## src/rtl/ps2_cursor_tracker.sv

```systemverilog
// Turns decoded PS/2 mouse packets into clamped absolute cursor coordinates and button state.
// Optional build macro CURSOR_ACCEL_EN doubles any delta whose magnitude exceeds ACCEL_THRESH.
module ps2_cursor_tracker #(
  parameter int SCREEN_W     = 640,
  parameter int SCREEN_H     = 480,
  parameter int COORD_W      = 10,
  parameter int SPEED_SHIFT  = 0,
  parameter int ACCEL_THRESH = 8
) (
  input  logic               clk,
  input  logic               reset,
  input  logic               pkt_valid,
  output logic               pkt_ready,
  input  logic [7:0]         pkt_status,
  input  logic [7:0]         pkt_x,
  input  logic [7:0]         pkt_y,
  output logic [COORD_W-1:0] cursor_x,
  output logic [COORD_W-1:0] cursor_y,
  output logic               left_button,
  output logic               right_button,
  output logic               middle_button,
  output logic               left_press,
  output logic               right_press,
  output logic               cursor_update,
  output logic               sync_error
);

`ifdef CURSOR_ACCEL_EN
  localparam int IW = COORD_W + SPEED_SHIFT + 4;
`else
  localparam int IW = COORD_W + SPEED_SHIFT + 3;
`endif

  localparam logic signed [IW-1:0] X_MAX = IW'(SCREEN_W - 1);
  localparam logic signed [IW-1:0] Y_MAX = IW'(SCREEN_H - 1);
  localparam logic signed [IW-1:0] ACC_T = IW'(ACCEL_THRESH);

  typedef enum logic [1:0] {IDLE, SCALE, CLAMP, COMMIT} state_t;

  state_t state_reg, state_next;

  logic [7:0]         status_reg, x_reg, y_reg;
  logic signed [IW-1:0] delta_reg [2];
  logic signed [IW-1:0] delta_next [2];
  logic [COORD_W-1:0] nx_reg, ny_reg;
  logic [COORD_W-1:0] cursor_x_reg, cursor_y_reg;
  logic               left_reg, right_reg, middle_reg;
  logic               left_press_reg, right_press_reg;
  logic               update_reg, sync_err_reg;
  logic               accept, commit_ok, commit_drop;
  logic [1:0][8:0]    raw_delta;
  logic [1:0]         axis_ovf;
  logic signed [IW-1:0] sum_x, sum_y;

  function automatic logic signed [IW-1:0] scale_delta(input logic [8:0] raw, input logic ovf);
    logic signed [IW-1:0] ext;
    logic signed [IW-1:0] acc;
    ext = ovf ? '0 : {{(IW-9){raw[8]}}, raw};
`ifdef CURSOR_ACCEL_EN
    acc = (ext > ACC_T || ext < -ACC_T) ? (ext <<< 1) : ext;
`else
    acc = ext;
`endif
    return acc <<< SPEED_SHIFT;
  endfunction

  function automatic logic [COORD_W-1:0] clamp_coord(input logic signed [IW-1:0] v,
                                                     input logic signed [IW-1:0] vmax);
    logic [COORD_W-1:0] r;
    if (v < 0)
      r = '0;
    else if (v > vmax)
      r = vmax[COORD_W-1:0];
    else
      r = v[COORD_W-1:0];
    return r;
  endfunction

  // Axis 0 is X, axis 1 is Y; each carries its own sign and overflow bit.
  assign raw_delta[0] = {status_reg[4], x_reg};
  assign raw_delta[1] = {status_reg[5], y_reg};
  assign axis_ovf     = status_reg[7:6];

  genvar gi;
  generate
    for (gi = 0; gi < 2; gi++) begin : g_axis
      assign delta_next[gi] = scale_delta(raw_delta[gi], axis_ovf[gi]);
    end
  endgenerate

  // PS/2 reports up as positive while screen rows grow downward.
  assign sum_x = $signed({{(IW-COORD_W){1'b0}}, cursor_x_reg}) + delta_reg[0];
  assign sum_y = $signed({{(IW-COORD_W){1'b0}}, cursor_y_reg}) - delta_reg[1];

  always_ff @(posedge clk) begin
    if (reset)
      state_reg <= IDLE;
    else
      state_reg <= state_next;
  end

  always_comb begin
    state_next = state_reg;
    case (state_reg)
      IDLE:    if (pkt_valid) state_next = SCALE;
      SCALE:   state_next = CLAMP;
      CLAMP:   state_next = COMMIT;
      COMMIT:  state_next = IDLE;
      default: state_next = IDLE;
    endcase
  end

  always_comb begin
    pkt_ready   = (state_reg == IDLE);
    accept      = pkt_ready && pkt_valid;
    commit_ok   = (state_reg == COMMIT) && status_reg[3];
    commit_drop = (state_reg == COMMIT) && !status_reg[3];
  end

  always_ff @(posedge clk) begin
    if (reset) begin
      status_reg      <= '0;
      x_reg           <= '0;
      y_reg           <= '0;
      delta_reg[0]    <= '0;
      delta_reg[1]    <= '0;
      nx_reg          <= '0;
      ny_reg          <= '0;
      cursor_x_reg    <= COORD_W'(SCREEN_W / 2);
      cursor_y_reg    <= COORD_W'(SCREEN_H / 2);
      left_reg        <= 1'b0;
      right_reg       <= 1'b0;
      middle_reg      <= 1'b0;
      left_press_reg  <= 1'b0;
      right_press_reg <= 1'b0;
      update_reg      <= 1'b0;
      sync_err_reg    <= 1'b0;
    end else begin
      if (accept) begin
        status_reg <= pkt_status;
        x_reg      <= pkt_x;
        y_reg      <= pkt_y;
      end
      if (state_reg == SCALE) begin
        delta_reg[0] <= delta_next[0];
        delta_reg[1] <= delta_next[1];
      end
      if (state_reg == CLAMP) begin
        nx_reg <= clamp_coord(sum_x, X_MAX);
        ny_reg <= clamp_coord(sum_y, Y_MAX);
      end
      if (commit_ok) begin
        cursor_x_reg <= nx_reg;
        cursor_y_reg <= ny_reg;
        left_reg     <= status_reg[0];
        right_reg    <= status_reg[1];
        middle_reg   <= status_reg[2];
      end
      left_press_reg  <= commit_ok && status_reg[0] && !left_reg;
      right_press_reg <= commit_ok && status_reg[1] && !right_reg;
      update_reg      <= commit_ok;
      sync_err_reg    <= commit_drop;
    end
  end

  assign cursor_x      = cursor_x_reg;
  assign cursor_y      = cursor_y_reg;
  assign left_button   = left_reg;
  assign right_button  = right_reg;
  assign middle_button = middle_reg;
  assign left_press    = left_press_reg;
  assign right_press   = right_press_reg;
  assign cursor_update = update_reg;
  assign sync_error    = sync_err_reg;

endmodule

```

## config.mk

```make
export PLATFORM = ihp-sg13g2
export DESIGN_NAME = ps2_cursor_tracker
export DESIGN_NICKNAME = d
export VERILOG_FILES = /design/src/rtl/ps2_cursor_tracker.sv
export SDC_FILE = /design/constraint.sdc
export NUM_CORES = 1
export LEC_CHECK = 0
export BUFFER_PORTS_ARGS = -buffer_cell sg13g2_buf_2
export CAP_MARGIN = 20
export CELL_PAD_IN_SITES_DETAIL_PLACEMENT = 0
export CELL_PAD_IN_SITES_GLOBAL_PLACEMENT = 2
export CORE_ASPECT_RATIO = 0.8
export CORE_MARGIN = 20
export CORE_UTILIZATION = 30
export DETAILED_ROUTE_END_ITERATION = 12
export PLACE_DENSITY_LB_ADDON = 0.25
export SLEW_MARGIN = 30
export SYNTH_ARGS = -nofsm -noshare
export SYNTH_HDL_FRONTEND = slang
export SYNTH_SLANG_ARGS = --single-unit
```

## constraint.sdc

```tcl
create_clock -name clk -period 1.85 [get_ports clk]
set_input_delay 0.0925 -clock clk [delete_from_list [all_inputs] [get_ports clk]]
set_output_delay 0.0925 -clock clk [all_outputs]
set_load 0.03 [all_outputs]
```

Word level (Yosys, flattened, before mapping)
Memories as Yosys holds them, arrays and structs flattened.
Index checks and enable logic that the tools add are counted.

storage, ports and cells
  register bits after elaboration = 73
  memory bits (writable) = 26
  bits of input ports = 27
  output and inout bits = 28
  word-level logic and storage cells = 54
  memories kept = 1

operators by class
  add/subtract/negate cells = 2
  magnitude comparators = 4
  equality and inequality tests = 4
  muxes and demuxes = 15
  bitwise operators = 2
  reduce and logical (&&, ||, !) cells = 11

memory list
  name       words  width  rd ports  clocked after Yosys merged registers in  wr ports  line  RTL
  delta_reg  2      13     2         0                                        2         43    logic signed [IW-1:0] delta_reg [2];

operator list
  kind                                                         count
  2-to-1 mux 13 bit                                            4
  2-to-1 mux 10 bit                                            4
  less-than comparator 13 x 1 -> 1 bit, second input constant  2
  adder 11 x 13 -> 13 bit                                      1
  > comparator 13 x 10 -> 1 bit, second input constant         1
  > comparator 13 x 11 -> 1 bit, second input constant         1
  subtractor 11 x 13 -> 13 bit                                 1
  one-hot mux 2 bit (4 select lines)                           1
  logical AND 1 bit                                            7
  2-to-1 mux 1 bit                                             5
  equality test 2 bit, second input constant                   2
  logical NOT 1 bit                                            3
  equality test 2 x 1 -> 1 bit, second input constant          1
  logical NOT 2 bit                                            1
  2-to-1 mux 2 bit                                             1
  inequality test 2 bit, second input constant                 1
  bitwise OR 1 bit                                             2

Logic depth before layout (Yosys ltp)
Gate-level depths: netlist of the first run.

  depth in word-level cells = 5
  mapped depth = 12
  depth with buffers taken out = 9

Worst setup path before layout of the first run
OpenSTA, ideal clock, no wires.

  path kind = register -> register
  from = reg cursor_y_reg[0] (netlist: cursor_y[0])
  to = reg ny_reg[0]
  library setup time = 0.139 ns
  data arrival time = 1.701 ns
  slack = 0.009 ns
  stages on the path, launching flop included = 11
  buffers on the path = 1
  period minus slack after synthesis = 1.841 ns
  cell sequence = dfrbpq_1 -> nor2b_2 -> a221oi_1 -> buf_2 -> o21ai_1 -> a221oi_1 -> nand4_1 -> and2_1 -> a221oi_1 -> a22oi_1 -> a221oi_1

on the way
  cells in the longest elaborated chain, start to end = 4
  elaborated cells on any way between the ends = 5

RTL lines
  what                              line  RTL
  from (decl)                       46    logic [COORD_W-1:0] cursor_x_reg, cursor_y_reg;
  from (signal assigned)            130   cursor_y_reg <= COORD_W'(SCREEN_H / 2);
  from (signal assigned)            154   cursor_y_reg <= ny_reg;
  subtractor 11 x 13 -> 13 bit (*)  93    assign sum_y = $signed({{(IW-COORD_W){1'b0}}, cursor_y_reg}) - delta_reg[1];
  > comparator 13 x 10 -> 1 bit     72    else if (v > vmax)
  2-to-1 mux 10 bit                 72
  2-to-1 mux 10 bit (*)             70    if (v < 0)
  to (signal assigned)              150   ny_reg <= clamp_coord(sum_y, Y_MAX);
  to (decl)                         45    logic [COORD_W-1:0] nx_reg, ny_reg;

Mark *: on every way between the ends. The rest lies on a longest branch, timed or not.
A chain may end at the register's enable or synchronous reset.

==> qor.csv, run 1 <==
stage,metric,value,unit
status,status,"complete, but fails checks",
status,failing checks,"fanout limit, setup timing",
global_routing,largest net degree at the start of global routing,17,
layout,"commonest non-fill, non-tap cell in the layout",nand2_1,
synthesis,Netlist Area Pre-Place,8544,µm²
floorplan,Tap Count,0,
drt,Residual DRC,0,
timing,final setup vio count,8,
setup_path,CP Max Fanout,5,
power,Static Leakage,1080,nW
place,Routability Congestion,0.4980,
layout,Final Net Count,803,
timing,clk_skew,0.007020,ns
floorplan,DIE AREA,43670,µm²
clocking,CTS buffer count,17,
drt,initial DRC count,178,
timing,Tcrit/Tclk final,104.1,%
worst_hold_path,critical hold path startpoint,reset,
place,Port Buffers,53,
layout,synth-to-layout area growth,30.60,%
clocking,root buffer cell,buf_8,
setup_path,Buffers & Inverters on Critical Path,4,
synthesis,"Distinct cells, synth",31,
floorplan,core area,27740,µm²
synthesis,synth warn,1,
setup_path,CP Cell Sequence,nand2b_2 > a221oi_1 > buf_2 > nor4_2 > a221oi_1 > buf_2 > buf_1 > nor3_2 > nor4_2 > a221oi_1 > a221oi_1 > buf_2 > a21oi_1,
timing,Fmax,0.5195,GHz
timing,Period minus WS final,1.925,ns
power,clock power share,39.4,%
power,switching power,0.7885,mW
power,Tot Pwr,4.870,mW
global_routing,GRT Total Usage,5.684,%
floorplan,I/O Pins,55,
drt,Final ANT Viol Nets,0,
timing,RSZ-0062 raised after global routing,true,
drt,Vias,4253,
floorplan,Die H,190.9,µm
setup_path,Required @ worst endpoint,2.03,ns
place,Post-DP HPWL,14160,µm
power,switching share of power,16.19,%
timing,Hold Fails Final Rpt,0,
setup_path,Worst Setup SP,delta_reg[0][14]$_SDFFCE_PP0P_,
global_routing,antenna violations before repair,0,
layout,ANT cells,0,
global_routing,grt ovf,0,
layout,max FFs per register,18,
power,Sequential Power Share,55.3,%
floorplan,FP Rows,39,
layout,share of post-route cells with drive strength above 1,11.52,%
setup_path,"CP delay by family, top",compound AO/OA/AOI/OAI gates,
place,dpl cells,719,
layout,post-layout util,40.23,%
synthesis,Mean Syn Cell Area,15.26,µm²
place,pre-CTS WS,-0.1310,ns
timing,worst setup margin,-0.07510,ns
global_routing,vias in the first global route,4543,
setup_path,CP most frequent cell,a221oi_1,
power,Gate power share,5.2,%
setup_path,worst r2r src,delta_reg[0][14]$_SDFFCE_PP0P_,
clocking,CTS Buffer Depth,2,
power,Cell Pwr Density,436.4,nW/µm²
drt,DR vias/cell,5.446,
floorplan,starting density of the core,30.80,%
timing,Slew @ Worst Pin,0.3250,ns
floorplan,Die Wd,228.7,µm
setup_path,arrival time at the worst endpoint,2.10,ns
synthesis,Seq cells post-synth,89,
worst_hold_path,Hold Path Class,input port to flop,
layout,fin area,11160,µm²
place,Placed Instance Area,9794,µm²
timing,"Slew Viols, Final",0,
job,# Max-Cap Violations,0,
drt,total wire length,18070,µm
drt,DRT Pass-1 Iters,4,
global_routing,global-route wire length before repair,28200,µm
timing,max-fanout violation count,1,
setup_path,Setup crit start kind,flop,
power,Internal,4.080,mW
clocking,H-tree levels,4,
synthesis,dominant synthesized flop cell,dfrbpq_1,
clocking,Clock Sinks,89,
setup_path,crit end category,flop,
clocking,CTS tree,done,
clocking,Clock Pin Slew Worst Setup and Hold Paths,0.03,ns
synthesis,Post-Syn Instances,560,
timing,Slew HR,87.04,%
setup_path,crit path max-delay cell type,nor4_2,
clocking,worst-skew pair later-pin latency,0.30,ns
setup_path,CP max stage delay,0.20,ns
layout,most frequent cells in the layout,"nand2_1, tiehi, dfrbpq_1",
drt,WL per Instance,23.14,µm
setup_path,WS Path Type,flop to flop,
layout,Finished Layout Cells,781,
synthesis,post-synthesis sequential area ratio,51.04,%
power,Worst IR Drop VDD,4.923,mV
## worst min-delay path: stages
cell and delay, ns:
buf_2 0.09, nand2b_1 0.11, nor3_1 0.06
## layer usage
metal / global-route usage [%] / up-vias / wire, µm
Metal1: - / 2306 / -
Metal2: 12.34 / 1865 / 8723
Metal3: 10.53 / 80 / 8986
Metal4: 0 / 2 / 359
Metal5: 0 / - / 2
## metrics by stage
| stage | setup TNS (ns) | hold slack [ns] |
|---|---|---|
| global route | -1.264 | 0.1061 |
| detailed placement | -0.9124 | 0.2675 |
| finish | -0.3793 | 0.1019 |
| floorplan | 0 | 0.1983 |
| CTS | 0 | 0.08698 |
| global placement | -0.07256 | 0.2626 |
## worst paths after layout
check / depth (start not counted) / slack [ns] / end
setup / recovery: 13 / -0.08 / ny_reg[2]$_SDFFE_PP0P_
hold / removal: 3 / 0.10 / sync_error$_SDFF_PP0_
setup reg to reg: 13 / -0.08 / ny_reg[2]$_SDFFE_PP0P_
hold reg to reg: 1 / 0.28 / state_reg[0]$_SDFFE_PP0P_
## layout make-up
type / count / area (µm²)
fillers: 1794 / 16580
flip-flops and latches: 89 / 4362
multi-input cells: 387 / 3701
repair buffers: 151 / 1437
clock buffers: 17 / 749.3
tie cells: 90 / 653.2
inverters: 40 / 217.7
clock inverters: 7 / 38.10
## logic make-up after synthesis
family                    after synthesis  synth area share, %
muxes                                   3               0.6371
other                                   2               0.1699
and+or+nand+nor                       232                22.47
xor gates and xnor gates               22                3.738
DFF                                    89                51.04
AOI/OAI and AO/OA                     130                15.81
buffers and inverters                  82                6.138
## power groups by stage
stage                     Clock (mW)  Combinational [mW]  Sequential (mW)
final                           1.92               0.255             2.70
after global placement             0               0.212             2.72
after global routing            2.04               0.291             2.70
after CTS                       1.97               0.251             2.70
after detailed placement           0               0.214             2.72
after floorplan                    0               0.149             2.71
## cell usage after synthesis (3+ instances only)
cell type,instances,area [µm²]
a21o_1,4,50.80
a21oi_1,60,544.3
a221oi_1,21,304.8
a22oi_1,24,260.4
and2_1,12,108.9
and3_1,5,63.50
buf_1,41,297.6
dfrbpq_1,89,4360
inv_1,40,217.7
mux2_1,3,54.43
nand2_1,121,878.2
nand2b_1,10,90.72
nand3_1,13,117.9
nand3b_1,3,38.10
nand4_1,3,32.66
nor2_1,23,166.9
nor2b_1,7,63.50
nor3_1,13,117.9
nor4_1,6,65.32
o21ai_1,21,190.5
or2_1,11,99.79
xnor2_1,15,217.7
xor2_1,7,101.6
## repair_timing
item,CTS,global route
setup buffers,6,7
pin swaps,9,13
endpoints found under the setup margin,8,10
hold endpoints to repair,25,0
hold buffers,25,0
gates resized for setup,6,7
Note: power is estimated with default switching activity, not from simulation.
==> run 2: changes to the inputs <==
- PLACE_DENSITY_LB_ADDON: 0.25 -> 0.1
==> run 2 against run 1 <==
Effect of this change:
- the flow still finishes with violations (fanout limit, setup timing)
- flip-flop and latch count stayed put
- via count is 2.0% lower
- routed wire length is 2.3% higher
- critical path type unchanged
- highest routed layer is now Metal4
==> qor.csv, run 2 (same netlist as run 1, synthesis figures left out) <==
stage,metric,value,unit
place,Routability Congestion,0.4965,
global_routing,GRT Total Usage,5.846,%
layout,ANT cells,0,
timing,worst setup margin,-0.02943,ns
timing,Final TNS setup,-0.1166,ns
global_routing,global-route wire length before repair,28810,µm
global_routing,antenna violations before repair,0,
floorplan,Die H,190.9,µm
drt,Final ANT Viol Nets,0,
layout,max FFs per register,18,
worst_hold_path,Hold Path Class,input port to flop,
floorplan,core area,27740,µm²
layout,share of post-route cells with drive strength above 1,11.68,%
place,Port Buffers,53,
drt,initial DRC count,248,
drt,Metal4 wire length,219,µm
drt,DR vias/cell,5.353,
timing,clk_skew,0.004268,ns
clocking,worst-skew pair later-pin latency,0.30,ns
status,failing checks,"fanout limit, setup timing",
clocking,Clock Sinks,89,
floorplan,I/O Pins,55,
power,Worst IR Drop VDD,7.232,mV
clocking,H-tree levels,4,
layout,synth-to-layout area growth,30.52,%
clocking,CTS buffer count,17,
setup_path,Required @ worst endpoint,2.02,ns
clocking,CTS tree,done,
clocking,root buffer cell,buf_8,
drt,WL per Instance,23.73,µm
setup_path,crit end category,flop,
timing,Slew HR,87.05,%
job,# Max-Cap Violations,0,
floorplan,Die Wd,228.7,µm
layout,Finished Layout Cells,779,
global_routing,largest net degree at the start of global routing,17,
clocking,CTS Buffer Depth,2,
status,status,"complete, but fails checks",
timing,"Slew Viols, Final",0,
setup_path,CP Max Fanout,5,
layout,Final Net Count,801,
power,Cell Pwr Density,437.4,nW/µm²
floorplan,FP Rows,39,
setup_path,Setup crit start kind,flop,
layout,"commonest non-fill, non-tap cell in the layout",nand2_1,
floorplan,starting density of the core,30.80,%
place,dpl cells,724,
drt,Vias,4170,
global_routing,grt ovf,0,
layout,# fillers,1764,
setup_path,WS Path Type,flop to flop,
drt,DRT Metal2 WL,8699,µm
timing,Hold Fails Final Rpt,0,
drt,DRT Pass-1 Iters,4,
timing,Fmax,0.5321,GHz
layout,most frequent cells in the layout,"nand2_1, tiehi, dfrbpq_1",
drt,Metal3 routed WL,9566,µm
power,Static Leakage,1089,nW
timing,Period minus WS final,1.879,ns
timing,Slew @ Worst Pin,0.3248,ns
place,pre-CTS WS,-0.1204,ns
drt,Residual DRC,0,
global_routing,vias in the first global route,4471,
timing,RSZ-0062 raised after global routing,true,
floorplan,Tap Count,0,
place,Post-DP HPWL,14460,µm
timing,final setup vio count,5,
clocking,Clock Pin Slew Worst Setup and Hold Paths,0.03,ns
floorplan,DIE AREA,43670,µm²
drt,uppermost layer routed,Metal4,
setup_path,arrival time at the worst endpoint,2.05,ns
timing,max-fanout violation count,1,
timing,Tcrit/Tclk final,101.6,%
drt,total wire length,18490,µm
-- run 2: area by class of cell --
| cell class | count | area, µm² | area share [%] |
|---|---|---|---|
| Timing Repair Buffer | 149 | 1422 | 12.76 |
| Sequential cell | 89 | 4364 | 39.13 |
| Inverter | 40 | 217.7 | 1.952 |
| Clock inverter | 7 | 38.10 | 0.3417 |
| Tie cell | 90 | 653.2 | 5.857 |
| Clock buffer | 17 | 749.3 | 6.720 |
| Multi-Input combinational cell | 387 | 3707 | 33.24 |
-- run 2: critical path, cell delays in order, from the launching register on --
cell,delay (ns)
dfrbpq_2,0.19
nand2b_2,0.11
a221oi_1,0.20
buf_2,0.15
nor4_2,0.04
a221oi_1,0.11
buf_2,0.14
nor3_1,0.07
nor4_2,0.19
a221oi_1,0.13
buf_1,0.10
a221oi_1,0.12
buf_2,0.15
a21oi_2,0.07
-- run 2: through the flow --
step	power [mW]	hold slack [ns]	cell area, µm²	util [%]
final	4.878	0.005441	11150	40.20
after global routing	5.049	0.005463	11150	40.20
after CTS	4.930	0.009524	11100	40.01
after detailed placement	2.939	0.2597	9839	35.47
after global placement	2.937	0.2618	9839	35.47
after floorplan	2.855	0.1983	9183	-
-- run 2: power by group --
| group | switching, mW | total (mW) | internal (mW) |
|---|---|---|---|
| registers | 0.0281 | 2.70 | 2.67 |
| clock network | 0.621 | 1.93 | 1.30 |
| logic | 0.149 | 0.256 | 0.107 |
-- run 2: what timing repair did --
item,in CTS,in global routing
hold buffers,25,0
endpoints found under the hold margin,25,0
pin swaps,9,8
resized for setup,6,7
setup endpoints to repair,8,9
setup buffers,4,2
-- run 2: worst paths after layout --
check                                       from                        end  slack, ns  depth (start not counted)
hold reg to reg        state_reg[0]$_SDFFE_PP0P_  state_reg[0]$_SDFFE_PP0P_       0.27                          1
setup reg to reg  delta_reg[0][14]$_SDFFCE_PP0P_     ny_reg[4]$_SDFFE_PP0P_      -0.03                         13
setup / recovery  delta_reg[0][14]$_SDFFCE_PP0P_     ny_reg[4]$_SDFFE_PP0P_      -0.03                         13
hold / removal                             reset   cursor_y[8]$_SDFFE_PP0P_      0.005                          2
-- run 2: per-layer routing --
metal / global-route usage, % / vias to the layer above
Metal5: 0 / -
Metal4: 0 / 0
Metal3: 10.92 / 39
Metal2: 12.58 / 1830
Metal1: - / 2301
==> run 3: changes to the inputs <==
- CORE_MARGIN: 20 -> 35
- GPL_ROUTABILITY_DRIVEN: not set -> 0
- clock period: 1.85 -> 1.6 ns (I/O delays scaled with it)
==> run 3 against run 2 <==
Effect of this change:
- the run still ends with fanout limit, setup timing unresolved
- utilization is 1.8 points higher
- clock power is 19% higher
- largest cell class unchanged
- maximum frequency grew 4.4%
- cell count grew 7.6%
- worst setup slack worse by 0.17 ns
- sequential share of layout area shrank 1.7 points
- cell area increased by 4.8%
- power up 17%
- first-iteration DRC count decreased by 45%
- non-clock buffer count is 51 higher
==> qor.csv, run 3 (same netlist as run 1, synthesis figures left out) <==
stage,metric,value,unit
status,status,"complete, but fails checks",
status,failing checks,"fanout limit, setup timing",
place,dpl cells,763,
timing,Slew @ Worst Pin,0.2729,ns
global_routing,grt ovf,0,
drt,Residual DRC,0,
timing,Slew HR,89.12,%
timing,final setup vio count,9,
timing,Hold Fails Final Rpt,0,
worst_hold_path,Hold Path Class,flop to flop,
timing,worst setup margin,-0.1998,ns
floorplan,core area,27810,µm²
setup_path,crit end category,flop,
power,Worst IR Drop VDD,4.747,mV
drt,initial DRC count,137,
clocking,root buffer cell,buf_8,
timing,Final TNS setup,-1.470,ns
clocking,H-tree levels,4,
place,Post-DP HPWL,15590,µm
layout,most frequent cells in the layout,"nand2_1, buf_1, tiehi",
drt,Vias,4353,
global_routing,global-route wire length before repair,29970,µm
global_routing,largest net degree at the start of global routing,17,
layout,ANT cells,0,
timing,RSZ-0062 raised after global routing,true,
drt,WL per Instance,23.56,µm
drt,DRT Pass-1 Iters,4,
power,Cell Pwr Density,489.3,nW/µm²
floorplan,starting density of the core,30.72,%
floorplan,FP Rows,39,
layout,Finished Layout Cells,838,
setup_path,WS Path Type,flop to flop,
setup_path,Required @ worst endpoint,1.75,ns
floorplan,Tap Count,0,
layout,Final Net Count,852,
drt,total wire length,19750,µm
timing,Tcrit/Tclk final,112.5,%
timing,clk_skew,0.006979,ns
setup_path,Setup crit start kind,flop,
clocking,CTS Buffer Depth,2,
place,Port Buffers,53,
clocking,Clock Pin Slew Worst Setup and Hold Paths,0.03,ns
global_routing,antenna violations before repair,0,
floorplan,Die H,220.9,µm
clocking,worst-skew pair later-pin latency,0.30,ns
timing,max-fanout violation count,1,
global_routing,GRT Total Usage,4.614,%
setup_path,CP Max Fanout,5,
global_routing,vias in the first global route,4628,
clocking,Clock Sinks,89,
clocking,CTS buffer count,17,
power,Static Leakage,1062,nW
floorplan,I/O Pins,55,
layout,max FFs per register,18,
floorplan,Die Wd,258.7,µm
power,Tot Pwr,5.719,mW
clocking,CTS tree,done,
setup_path,arrival time at the worst endpoint,1.95,ns
layout,synth-to-layout area growth,36.80,%
layout,share of post-route cells with drive strength above 1,13.13,%
timing,"Slew Viols, Final",0,
drt,Final ANT Viol Nets,0,
floorplan,DIE AREA,57150,µm²
layout,"commonest non-fill, non-tap cell in the layout",nand2_1,
timing,Fmax,0.5556,GHz
job,# Max-Cap Violations,0,
drt,DR vias/cell,5.195,
timing,Period minus WS final,1.800,ns
-- run 3: changes by cell type in the layout (fill, tap and decap cells not counted), moves of 2 or more --
cell / change
buf_1: +50
buf_2: +3
buf_8: +4
dfrbpq_1: -6
dfrbpq_2: +6
nand2_1: -2
nand2_2: +2
-- run 3: per-layer routing --
layer | up-vias | share of wire (%) | GRT usage, % | wire length (µm)
Metal5 | - | 0 | 0 | 0
Metal2 | 1899 | 49 | 9.934 | 9634
Metal4 | 0 | 1.0 | 0 | 199
Metal3 | 38 | 50 | 8.615 | 9913
Metal1 | 2416 | - | - | -
-- run 3: per-stage QoR --
stage	cell area, µm²	utilization [%]	worst slack, ns	hold slack [ns]
after floorplan	9195	-	-0.1037	0.1858
after global placement	10170	36.56	-0.1946	0.2532
after detailed placement	10170	36.56	-0.2510	0.2561
after CTS	11520	41.42	-0.1723	0.2927
after global routing	11690	42.03	-0.3327	0.3066
final	11690	42.03	-0.1998	0.2849
-- run 3: worst max-delay path: stages, from the launching register on --
cell      delay (ns)
dfrbpq_2        0.19
nand2b_2        0.11
a221oi_1        0.14
buf_2           0.13
o21ai_1         0.08
buf_1           0.08
nand3b_1        0.20
a21oi_1         0.12
nor4_2          0.08
a221oi_1        0.19
a22oi_1         0.18
a221oi_1        0.16
-- run 3: timing repair --
item | in CTS | in global routing
setup endpoints to repair | 17 | 17
pin swaps | 13 | 16
setup buffers | 9 | 11
hold buffers | 26 | 0
resized for setup | 9 | 15
hold endpoints to repair | 26 | 0
-- run 3: path summary, 6_finish.rpt --
check,from,end,slack (ns),cells past startpoint
worst max-delay path,delta_reg[0][14]$_SDFFCE_PP0P_,ny_reg[7]$_SDFFE_PP0P_,-0.20,11
worst max register to register,delta_reg[0][14]$_SDFFCE_PP0P_,ny_reg[7]$_SDFFE_PP0P_,-0.20,11
worst min-delay path,right_button$_SDFFE_PP0P_,right_press$_SDFF_PP0_,0.28,1
worst min register to register,right_button$_SDFFE_PP0P_,right_press$_SDFF_PP0_,0.28,1
-- run 3: layout make-up --
cell class	instances	area, µm²
clock buffer	25	807.4
sequential	89	4375
inverter	40	223.2
clock inverter	7	38.10
tie	90	653.2
fill	1754	16120
timing repair buffer	200	1880
multi-input combinational	387	3712
-- run 3: power breakdown --
part | switching (mW) | internal (mW) | total (mW)
sequential | 0.0316 | 3.09 | 3.12
clock | 0.729 | 1.56 | 2.30
combinational | 0.174 | 0.133 | 0.307
